**src/rtl/pwm_capture_pkg.sv**
```systemverilog
// Shared PWM definitions used by both the generator and the capture block.
package pwm_capture_pkg;
   localparam int PWM_RESOLUTION = 8;
endpackage

```
**src/rtl/pwm_capture_if.sv**
```systemverilog
// Measurement results bundle: capture block drives it, consumers read it.
interface pwm_capture_if
   import pwm_capture_pkg::*;
#(
   parameter int RESOLUTION = PWM_RESOLUTION
);
   logic [RESOLUTION-1:0] o_top;
   logic [RESOLUTION:0]   o_compare;
   logic                  o_valid;
   logic                  o_steady;

   modport master (
      output o_top,
      output o_compare,
      output o_valid,
      output o_steady
   );

   modport slave (
      input o_top,
      input o_compare,
      input o_valid,
      input o_steady
   );
endinterface

```
**src/rtl/pwm_capture_sync_2ff.sv**
```systemverilog
// Two-flop synchronizer for a single asynchronous input bit.
module sync_2ff (
   input  logic i_clk,
   input  logic i_rst,
   input  logic i_d,
   output logic o_q
);
   logic meta;

   always_ff @(posedge i_clk or posedge i_rst) begin
      if (i_rst) begin
         meta <= 1'b0;
         o_q  <= 1'b0;
      end else begin
         meta <= i_d;
         o_q  <= meta;
      end
   end
endmodule

```
**src/rtl/pwm_capture.sv**
```systemverilog
// Measures period and high time of an incoming PWM waveform,
// reporting a saturated result when the input stops toggling.
module pwm_capture
   import pwm_capture_pkg::*;
#(
   parameter int RESOLUTION = PWM_RESOLUTION
) (
   input  logic          i_clk,
   input  logic          i_rst,
   input  logic          i_pwm,
   pwm_capture_if.master cap
);
   localparam int CW = RESOLUTION + 1;
   localparam logic [CW-1:0] FULL = {1'b1, {RESOLUTION{1'b0}}};

   typedef enum logic [1:0] {
      WAIT_EDGE,
      MEASURE,
      STEADY
   } state_t;

   state_t state, state_nx;

   logic pwm_s, pwm_q, rise;
   logic [CW-1:0] per_cnt, hi_cnt;

   logic [RESOLUTION-1:0] top_q, top_nx;
   logic [CW-1:0]         cmp_q, cmp_nx;
   logic                  valid_q, valid_nx;
   logic                  steady_q, steady_nx;

   sync_2ff u_sync (
      .i_clk (i_clk),
      .i_rst (i_rst),
      .i_d   (i_pwm),
      .o_q   (pwm_s)
   );

   assign rise = pwm_s & ~pwm_q;

   always_ff @(posedge i_clk or posedge i_rst) begin
      if (i_rst) begin
         pwm_q <= 1'b0;
      end else begin
         pwm_q <= pwm_s;
      end
   end

   // counters include the rise cycle itself and stop at full scale
   always_ff @(posedge i_clk or posedge i_rst) begin
      if (i_rst) begin
         per_cnt <= '0;
         hi_cnt  <= '0;
      end else if (rise) begin
         per_cnt <= CW'(1);
         hi_cnt  <= CW'(1);
      end else begin
         if (per_cnt != FULL)
            per_cnt <= per_cnt + 1'b1;
         if (pwm_s && hi_cnt != FULL)
            hi_cnt <= hi_cnt + 1'b1;
      end
   end

   always_comb begin
      state_nx  = state;
      top_nx    = top_q;
      cmp_nx    = cmp_q;
      valid_nx  = 1'b0;
      steady_nx = steady_q;
      unique case (state)
         WAIT_EDGE: begin
            if (rise)
               state_nx = MEASURE;
         end
         MEASURE: begin
            if (rise) begin
               top_nx   = RESOLUTION'(per_cnt - 1'b1);
               cmp_nx   = hi_cnt;
               valid_nx = 1'b1;
            end else if (per_cnt == FULL) begin
               state_nx  = STEADY;
               top_nx    = '1;
               cmp_nx    = pwm_s ? FULL : '0;
               valid_nx  = 1'b1;
               steady_nx = 1'b1;
            end
         end
         STEADY: begin
            if (rise) begin
               state_nx  = MEASURE;
               steady_nx = 1'b0;
            end
         end
         default: state_nx = WAIT_EDGE;
      endcase
   end

   always_ff @(posedge i_clk or posedge i_rst) begin
      if (i_rst) begin
         state    <= WAIT_EDGE;
         top_q    <= '0;
         cmp_q    <= '0;
         valid_q  <= 1'b0;
         steady_q <= 1'b0;
      end else begin
         state    <= state_nx;
         top_q    <= top_nx;
         cmp_q    <= cmp_nx;
         valid_q  <= valid_nx;
         steady_q <= steady_nx;
      end
   end

   assign cap.o_top     = top_q;
   assign cap.o_compare = cmp_q;
   assign cap.o_valid   = valid_q;
   assign cap.o_steady  = steady_q;
endmodule

```
**src/flat_wrapper.sv**
```systemverilog
// flat-port wrapper written by rule: the top's interface ports become plain ports
module pwm_capture_flat import pwm_capture_pkg::*;
#(
   parameter int RESOLUTION = PWM_RESOLUTION
)
  (i_clk, i_rst, i_pwm, cap_o_top, cap_o_compare, cap_o_valid, cap_o_steady);
  pwm_capture_if #(.RESOLUTION(RESOLUTION)) cap_i ();
  input  logic i_clk;
  input  logic i_rst;
  input  logic i_pwm;
  output wire logic [$bits(cap_i.o_top)-1:0] cap_o_top;
  output wire logic [$bits(cap_i.o_compare)-1:0] cap_o_compare;
  output wire logic [$bits(cap_i.o_valid)-1:0] cap_o_valid;
  output wire logic [$bits(cap_i.o_steady)-1:0] cap_o_steady;
  assign cap_o_top = cap_i.o_top;
  assign cap_o_compare = cap_i.o_compare;
  assign cap_o_valid = cap_i.o_valid;
  assign cap_o_steady = cap_i.o_steady;
  pwm_capture #(.RESOLUTION(RESOLUTION)) u_core (.i_clk(i_clk), .i_rst(i_rst), .i_pwm(i_pwm), .cap(cap_i));
endmodule
```
**config.mk**
```make
export PLATFORM = ihp-sg13g2
export DESIGN_NAME = pwm_capture_flat
export DESIGN_NICKNAME = d
export VERILOG_FILES = /design/src/rtl/pwm_capture_pkg.sv /design/src/rtl/pwm_capture_if.sv /design/src/rtl/pwm_capture_sync_2ff.sv /design/src/rtl/pwm_capture.sv /design/src/flat_wrapper.sv
export SDC_FILE = /design/constraint.sdc
export NUM_CORES = 1
export LEC_CHECK = 0
export BUFFER_PORTS_ARGS = -buffer_cell sg13g2_buf_4
export CORE_MARGIN = 20
export CORE_UTILIZATION = 45
export CTS_CLUSTER_DIAMETER = 100
export DETAILED_ROUTE_END_ITERATION = 8
export PLACE_DENSITY = 0.66
export SYNTH_ARGS = -nofsm -noshare
export SYNTH_HDL_FRONTEND = slang
export SYNTH_SLANG_ARGS = --single-unit
```
**constraint.sdc**
```tcl
create_clock -name i_clk -period 1.66 [get_ports i_clk]
set_input_delay 0 -clock i_clk [delete_from_list [all_inputs] [get_ports i_clk]]
set_output_delay 0 -clock i_clk [all_outputs]
set_load 0.02 [all_outputs]
```
==> results of run 1 <==
stage by stage:
step / cell area [um^2] / hold slack [ns] / util, %
after floorplan: 3574 / 0.03223 / -
after global placement: 3845 / 0.09259 / 52.06
after detailed placement: 3845 / 0.09245 / 52.06
after CTS: 4024 / 0.1943 / 54.50
after global routing: 4024 / 0.2033 / 54.50
final: 4024 / 0.1965 / 54.50
worst max-delay path: cells and delay by family (launching register included):
| family | cells | cell delay [ns] |
|---|---|---|
| simple gates | 2 | 0.49 |
| compound gates | 2 | 0.24 |
| buf+inv | 1 | 0.17 |
| flops | 1 | 0.24 |
cell usage after synthesis (all sizes together):
library cell / n / share of area [%]
dfrbpq: 42 / 58
nand2: 16 / 3.2
inv: 13 / 2.0
nor2: 13 / 2.6
a21o: 11 / 3.9
and2: 11 / 2.8
buf: 11 / 4.2
o21ai: 10 / 2.5
a22oi: 9 / 2.7
nor3: 9 / 2.3
nor2b: 8 / 2.1
xor2: 8 / 3.2
xnor2: 7 / 2.8
nand3: 5 / 1.3
nor4: 4 / 1.5
a21oi: 3 / 0.76
nand2b: 3 / 0.76
nand4: 3 / 0.91
or2: 3 / 0.86
and4: 2 / 0.86
mux2: 1 / 0.51
or4: 1 / 0.41
kinds of logic (layout without fill, tap and decap cells):
logic type             Yosys count  after routing  synth area share, %
AND/OR/NAND/NOR                 78             78                19.70
flip-flops                      42             42                57.57
AO/OA/AOI/OAI                   33             33                9.941
buffers and inverters           24             66                6.193
XOR/XNOR                        15             15                6.092
multiplexers                     1              1               0.5077
per-layer routing:
layer / GRT usage [%] / vias to the layer above / share of wire [%] / wire length [um]
Metal1: - / 755 / - / -
Metal5: 0 / - / 0 / 0
Metal2: 12.44 / 638 / 53 / 2974
Metal4: 0 / 0 / 1.2 / 68
Metal3: 7.862 / 13 / 45 / 2524
cell type report:
class,instances,area [um^2],area share (%)
sequential,42,2058,51.13
multi-input combinational,127,1295,32.19
clock buffer,9,130.6,3.246
clock inverter,6,32.66,0.8115
inverter,13,70.76,1.758
timing repair buffer,38,437.3,10.87
final timing paths:
| kind | end | slack [ns] | cells past startpoint |
|---|---|---|---|
| setup / recovery | u_core.cap.o_top[0] | 0.38 | 5 |
| hold / removal | u_core.cap.o_compare[6] | 0.20 | 3 |
| setup reg to reg | u_core.cap.o_top[0] | 0.38 | 5 |
| hold reg to reg | u_core.u_sync.o_q | 0.20 | 0 |
| max in group asynchronous | u_core.hi_cnt[6] | 1.14 | 4 |
| min in group i_clk | u_core.u_sync.o_q | 0.20 | 0 |
where the power goes:
| group | total, W | internal (W) | switching (W) |
|---|---|---|---|
| clock | 0.000440 | 0.000210 | 0.000230 |
| sequential | 0.00161 | 0.00152 | 0.0000828 |
| combinational | 0.000340 | 0.000169 | 0.000170 |
| total | 0.00239 | 0.00190 | 0.000483 |
registers in the layout, summed over array words and instances (netlist names):
register / count
u_core.cap.o_compare: 9
u_core.hi_cnt: 9
u_core.per_cnt: 9
u_core.cap.o_top: 8
u_core.state: 2
u_core.cap.o_steady: 1
u_core.cap.o_valid: 1
u_core.pwm_q: 1
u_core.u_sync.meta: 1
u_core.u_sync.o_q: 1
repair_timing:
action | 4_1_cts | 5_1_grt
resized for setup | 0 | 0
hold endpoints to repair | 1 | 0
hold buffers | 1 | 0
endpoints found under the setup margin | 0 | 0
==> results.md, run 1 <==
* Die Ht at 129.1 um
* Layout area overhead at 12.59%
* Vias in the first global route at 1494
* Status: finished clean
* Fillcell total at 410
* Detail Route Antenna Nets at 0
* Avg Cell Area, Syn at 18.52 um^2
* CP max-delay cell: or4_1
* Grt ovf at 0
* Pwr Total at 0.002387 W
* Netlist cell types at 30
* Share of layout cells above drive strength 1 at 14.89%
* Flops & latches, synth at 42
* Total DRC errors in the routed layout at 0
* DP Wirelength at 4147 um
* Setup crit start kind: register
* Vias per cell at 5.983
* Register area share after synthesis at 57.57%
* Fin Setup TNS at 0 ns
* CTS tree: built
* Final setup violation count at 0
* Cell Rows at 22
* Ports at 22
* Drt first pass iters at 4
* RD Place Congestion at 0.4640
* All-layer global routing usage at 4.940%
* Initial antenna violation count at 0
* Hold Path Class: in2async
* Global-route wire length before repair at 8935 um
* CTS buffer count at 9
* Peak supply drop at 2.856 mV
* Routed WL at 5566 um
* Buffer levels on the longest clock path at 2
* Die Width at 129.1 um
* Leak pwr at 231.7 nW
* Worst-Skew Late Latency at 0.23 ns
* DIE AREA at 16670 um^2
* CP Class: reg2reg
* CTS Sinks at 42
* Core box area at 7385 um^2
* Period utilization at 77.20%
* Most common cell after layout, fill and taps aside: dfrbpq_1
* Pin count of the biggest net entering global routing at 9
* WP data required at 1.75 ns
* FF-to-FF Start: u_core.per_cnt[1]
* Htree depth at 3
* Number of max-cap violations at 0
* Drt initial violations at 88
* Root Driver: buf_4
* Pins Over Slew Limit at 0
* Slew of the pin with the lowest slew margin at 0.3332 ns
* Worst Setup SP: u_core.per_cnt[1]
* Port Buffers at 21
* Clk slew on worst S/H paths at 0.05 ns
* Rel. slew slack at 86.71%
* CP cell instances: or4_1, nor4_2, o21ai_1, buf_1, a22oi_1
* RSZ-0062 raised after global routing: no
* Final Hold Fails at 0
* Syn_nets at 196
* DP Worst Slack at 0.3943 ns
* Pwr dens at 593.2 nW/um^2
* Routed length per instance at 23.69 um
* CP max FO at 8
* CP peak stage delay at 0.30 ns
* Cell Count, Final, Fillers Out at 235
* Number of max-fanout violations in the final report at 0
* Most frequent cells in the layout: dfrbpq_1, buf_4, inv_1, nand2_1, buf_1
* Tmin final at 1.281 ns
* ANT cells at 0
* Arrival @ worst endpoint at 1.38 ns
* Crit end category: register
* Max Clk Rate at 780.4 MHz
* Synthesized area at 3574 um^2
* # Post-CTS Setup Buffers at 0
* Starting density of the core at 48.40%
* Vias at 1406
* Placed insts at 219
* Worst Setup Slack, final at 0.3785 ns
* Skew final at 0.007045 ns
* Synth warn at 1
* Cells after Synth at 193
* Well Taps at 0
* # nets final at 234
(Power assumes the default switching activity.)
==> run 2: changes to the inputs <==
ABC_AREA = 1   (was default)
clock period = 1.26 ns   (was 1.66 ns; I/O delays follow)
==> run 2 against run 1 <==
Combinational power grew 28%. Clock skew fell by 0.0026 ns. First-iteration DRC count fell by 58%. Total power up 29%. Utilization grew 2.8 points. Global-route usage barely moved. Via count up 9.2%. Worst hold slack worse by 0.096 ns. Die area shrank 1.9%.
==> results.md, run 2 <==
* Status: finished clean
* Syn_nets at 215
* Count leader, synth: dfrbpq_1
* All-layer global routing usage at 4.903%
* Drt first pass iters at 4
* Pin count of the biggest net entering global routing at 9
* Core box area at 7265 um^2
* Vias at 1535
* CTS Sinks at 42
* Fillcell total at 407
* Root Driver: buf_4
* Port Buffers at 21
* Most frequent cells in the layout: dfrbpq_1, nand2_1, inv_1, buf_4, nor2_1
* Cells after Synth at 212
* Flops & latches, synth at 42
* Grt ovf at 0
* Vias per cell at 5.623
* ANT cells at 0
* Initial antenna violation count at 0
* Synth Flop Type: dfrbpq_1
* Synthesized area at 3478 um^2
* Cell Rows at 22
* Avg Cell Area, Syn at 16.41 um^2
* Max Clk Rate at 816.8 MHz
* Skew final at 0.004453 ns
* Int Pwr at 0.002463 W
* CTS buffer count at 9
* Yosys top cell area share at 59.15%
* Comb pwr share at 14.2%
* Clk network pwr share at 18.8%
* Pwr dens at 738.0 nW/um^2
* Well Taps at 0
* Synth warn at 1
* Buffer levels on the longest clock path at 2
* Routed length per instance at 19.56 um
* Vias in the first global route at 1595
* Metal4 WL post-DR at 99 um
* Top post-synthesis cells by area: dfrbpq_1, nand2_1, nor2_1
* DP Wirelength at 4048 um
* Compound-Gate Fraction of Synth Area at 5.269%
* Share of layout cells above drive strength 1 at 21.25%
* Die Width at 127.9 um
* Simple-gate portion of the synthesized area at 29.84%
* Final Hold Fails at 0
* Seq pwr share at 67.1%
* Period utilization at 97.16%
* Number of max-fanout violations in the final report at 0
* CP max FO at 6
* Peak supply drop at 5.938 mV
* Post-synth top area cell: dfrbpq_1
* Metal3 WL at 2654 um
* Slew of the pin with the lowest slew margin at 0.2410 ns
* CP Class: reg2reg
* Leak pwr at 217.0 nW
* Clk slew on worst S/H paths at 0.04 ns
* Number of max-cap violations at 0
* Final Core Density at 57.29%
* WP data required at 1.37 ns
* Fin Setup TNS at 0 ns
* # nets final at 272
* Worst-Skew Late Latency at 0.23 ns
* DIE AREA at 16360 um^2
* Htree depth at 3
* XOR/XNOR Fraction of Synth Area at 0.4173%
* Total DRC errors in the routed layout at 0
* Routed WL at 5341 um
* Most common cell after layout, fill and taps aside: dfrbpq_1
* Mux cell area share after synthesis at 0%
* Ports at 22
* Pins Over Slew Limit at 0
* Sw Ratio at 19.81%
* Drt initial violations at 37
* Wire length on Metal2 at 2587 um
* Post-synth top cells: dfrbpq_1, nand2_1, inv_1
* Die Ht at 127.9 um
* Sw power at 0.0006084 W
* Global-route wire length before repair at 8661 um
* Starting density of the core at 47.88%
* Detail Route Antenna Nets at 0
* Netlist cell types at 24
* Rel. slew slack at 90.39%
* Largest family of logic cells by synthesized area: simple AND/OR/NAND/NOR gates
* Tmin final at 1.224 ns
* Register area share after synthesis at 59.15%
* CTS tree: built
* Arrival @ worst endpoint at 1.34 ns
* Setup crit start kind: register
* Layout area overhead at 19.67%
* Crit end category: register
* RD Place Congestion at 0.4642
* Hold Path Class: in2async
* Final setup violation count at 0
-- run 2: kinds of logic (layout without fill, tap and decap cells) --
family          after synthesis  count (layout)
xor+xnor                      1               1
compound gates               18              18
flops                        42              42
simple gates                121             121
buf+inv                      30              91
-- run 2: repair_timing --
item,in CTS,in global routing
hold buffers,1,0
gates resized for setup,0,7
setup buffers,0,6
hold endpoints to repair,1,0
setup endpoints to repair,0,22
-- run 2: layer usage --
| layer | up-vias | track usage (%) | part of all wire (%) |
|---|---|---|---|
| Metal5 | - | 0 | 0 |
| Metal4 | 0 | 0 | 1.9 |
| Metal3 | 20 | 8.389 | 50 |
| Metal2 | 683 | 11.59 | 48 |
| Metal1 | 832 | - | - |
-- run 2: critical path, cell delays in order (launching register included) --
cell	delay (ns)
dfrbpq_2	0.21
nor2_2	0.08
nand4_1	0.16
nor3_2	0.14
nand3_1	0.15
nand2_2	0.06
nand2_2	0.11
buf_2	0.12
nand2_1	0.04
nand2_1	0.05
-- run 2: final cells by class --
class	count	area, um^2	area share [%]
timing repair buffer	48	546.1	13.12
multi-input combinational	140	1236	29.69
sequential	42	2063	49.56
clock buffer	9	130.6	3.139
clock inverter	6	32.66	0.7847
inverter	28	154.2	3.705
-- run 2: worst paths after layout --
check	startpoint	slack, ns	end	depth (start not counted)
setup / recovery	u_core.per_cnt[0]	0.04	u_core.cap.o_top[2]	9
hold / removal	i_rst	0.10	u_core.cap.o_top[1]	2
setup reg to reg	u_core.per_cnt[0]	0.04	u_core.cap.o_top[2]	9
hold reg to reg	u_core.u_sync.meta	0.20	u_core.u_sync.o_q	0
max in group asynchronous	i_rst	0.85	u_core.cap.o_top[7]	4
min in group i_clk	u_core.u_sync.meta	0.20	u_core.u_sync.o_q	0
-- run 2: through the flow --
stage / cell area, um^2 / instances / hold WS (ns) / setup WS [ns] / total power (W)
after floorplan: 3478 / 212 / 0.03223 / 0.01935 / 0.002307
after global placement: 3906 / 251 / 0.09200 / 0.1109 / 0.002492
after detailed placement: 3906 / 251 / 0.09208 / 0.05430 / 0.002497
after CTS: 4086 / 267 / 0.1047 / 0.04246 / 0.003077
after global routing: 4162 / 273 / 0.1155 / -0.03305 / 0.003201
final: 4162 / 273 / 0.1001 / 0.03576 / 0.003072
-- run 2: power groups by stage --
| stage | registers [W] | clock network, W | logic (W) |
|---|---|---|---|
| after floorplan | 0.00211 | 0 | 0.000195 |
| after global placement | 0.00208 | 0 | 0.000414 |
| after detailed placement | 0.00208 | 0 | 0.000417 |
| after CTS | 0.00206 | 0.000598 | 0.000420 |
| after global routing | 0.00207 | 0.000649 | 0.000479 |
| final | 0.00206 | 0.000576 | 0.000435 |
==> run 3: changes to the inputs <==
REMOVE_ABC_BUFFERS = 1   (was default)
clock period = 1.4 ns   (was 1.26 ns; I/O delays follow)
==> run 3 against run 2 <==
Sequential cell count unchanged. Total power fell by 10%. Sequential power fell by 10%. Clock-buffer cell count is the same. Die area stayed put. Wire length increased by 0.99%. Critical endpoint is now u_core.cap.o_compare[7]. Worst hold slack got worse by 0.014 ns. Critical path type unchanged. Via count shrank 4.8%. Clock power is 9.0% lower.
==> results.md, run 3 (synthesis gave the netlist of run 2 again) <==
* Htree depth at 3
* Well Taps at 0
* Placed insts at 245
* Port Buffers at 21
* Arrival @ worst endpoint at 1.43 ns
* Grt ovf at 0
* Final Hold Fails at 0
* CP peak stage delay at 0.22 ns
* Peak supply drop at 4.425 mV
* Seq pwr share at 67.3%
* Comb pwr share at 13.6%
* Sw Ratio at 19.90%
* Starting density of the core at 47.88%
* Fillcell total at 407
* Most common cell after layout, fill and taps aside: dfrbpq_1
* Number of max-fanout violations in the final report at 0
* Drt first pass iters at 4
* CP cell instances: nor2_2, nand4_1, nor3_2, nand3_1, nand2_2, nand2_2, buf_4, nand2_1, nand2_1
* CTS tree: built
* Status: finished clean
* Number of max-cap violations at 0
* Vias at 1461
* Placed Instance Area at 3872 um^2
* Rel. slew slack at 89.59%
* All-layer global routing usage at 4.802%
* CP max FO at 8
* Setup crit start kind: register
* Cell area after layout at 4097 um^2
* Leak pwr at 218.9 nW
* CP max-delay cell: dfrbpq_1
* Vias in the first global route at 1456
* CTS Sinks at 42
* Clk network pwr share at 19.1%
* ANT cells at 0
* Die Ht at 127.9 um
* Most frequent cells in the layout: dfrbpq_1, nand2_1, inv_1, buf_4, nor2_1
* Layout area overhead at 17.79%
* Routed WL at 5394 um
* Final setup violation count at 0
* Ports at 22
* Crit end category: register
* Slew of the pin with the lowest slew margin at 0.2610 ns
* WP data required at 1.52 ns
* Drt initial violations at 47
* Tmin final at 1.310 ns
* Initial antenna violation count at 0
* Sw power at 0.0005474 W
* Pin count of the biggest net entering global routing at 9
* DP Wirelength at 4027 um
* Vias per cell at 5.472
* Fin Setup TNS at 0 ns
* Bufs and invs on worst path at 1
* Worst-Skew Late Latency at 0.23 ns
* Skew final at 0.006239 ns
* Delay-heaviest family, CP: simple AND/OR/NAND/NOR gates
* Max Clk Rate at 763.5 MHz
* Routed length per instance at 20.20 um
* Cell Count, Final, Fillers Out at 267
* Period utilization at 93.56%
* Core box area at 7265 um^2
* Pins Over Slew Limit at 0
* Root Driver: buf_4
* Global-route wire length before repair at 8481 um
* Total DRC errors in the routed layout at 0
* CTS buffer count at 9
* Clk slew on worst S/H paths at 0.05 ns
* Share of layout cells above drive strength 1 at 20.97%
* Die Width at 127.9 um
* Detail Route Antenna Nets at 0
* FF+latch area at 2058 um^2
* DIE AREA at 16360 um^2
* RD Place Congestion at 0.4735
* Buffer levels on the longest clock path at 2
* Area of the multi-input gates at 1236 um^2
* Cell Rows at 22
* Pwr Total at 0.002751 W
* CP Class: reg2reg
* Pwr dens at 671.4 nW/um^2
* Hold Path Class: in2async
* Fin Hold WS at 0.08568 ns
* # nets final at 266
* Int Pwr at 0.002203 W
==> run 3: changes by cell type in the layout (fill, tap and decap cells not counted) <==
| cell | change |
|---|---|
| buf_1 | -7 |
| buf_2 | +1 |
| buf_8 | -2 |
| buf_4 | +2 |
| dfrbpq_1 | +3 |
| dfrbpq_2 | -3 |
==> run 3: final timing paths <==
check / startpoint / end / slack [ns] / depth (start not counted)
min in group i_clk: u_core.u_sync.meta / u_core.u_sync.o_q / 0.20 / 0
max reg2reg: u_core.per_cnt[0] / u_core.cap.o_compare[7] / 0.09 / 9
max: u_core.per_cnt[0] / u_core.cap.o_compare[7] / 0.09 / 9
min: i_rst / u_core.u_sync.meta / 0.09 / 2
min reg2reg: u_core.u_sync.meta / u_core.u_sync.o_q / 0.20 / 0
max in group asynchronous: i_rst / u_core.cap.o_valid / 0.96 / 4
==> run 3: layout make-up <==
type	count	area share, %
clock buffer	9	3.189
clock inverter	6	0.7972
inverter	28	3.764
timing repair buffer	42	11.87
sequential	42	50.22
multi-input combinational	140	30.16
==> run 3: timing repair <==
action / CTS / global route
endpoints found under the setup margin: 0 / 13
hold endpoints to repair: 1 / 0
setup buffers: 0 / 6
hold buffers: 1 / 0
gates resized for setup: 0 / 1
==> run 3: through the flow <==
step / setup slack [ns] / util [%]
floorplan: 0.07526 / -
global placement: 0.1238 / 53.30
detailed placement: 0.08893 / 53.30
CTS: 0.07497 / 55.77
global route: -0.02458 / 56.39
finish: 0.09021 / 56.39
==> run 3: per-layer routing <==
layer   global-route usage, %  wire length (um)  share of wire (%)
Metal5                      0                 0                  0
Metal4                      0                98                1.8
Metal3                  7.725              2448                 45
Metal2                  12.00              2846                 53
==> run 3: power by group through the flow <==
stage	registers, W	clock network, W	logic (W)
3_3_place_gp	0.00187	0	0.000371
5_1_grt	0.00186	0.000589	0.000413
2_1_floorplan	0.00190	0	0.000170
4_1_cts	0.00185	0.000544	0.000377
3_5_place_dp	0.00187	0	0.000373
6_report	0.00185	0.000524	0.000375
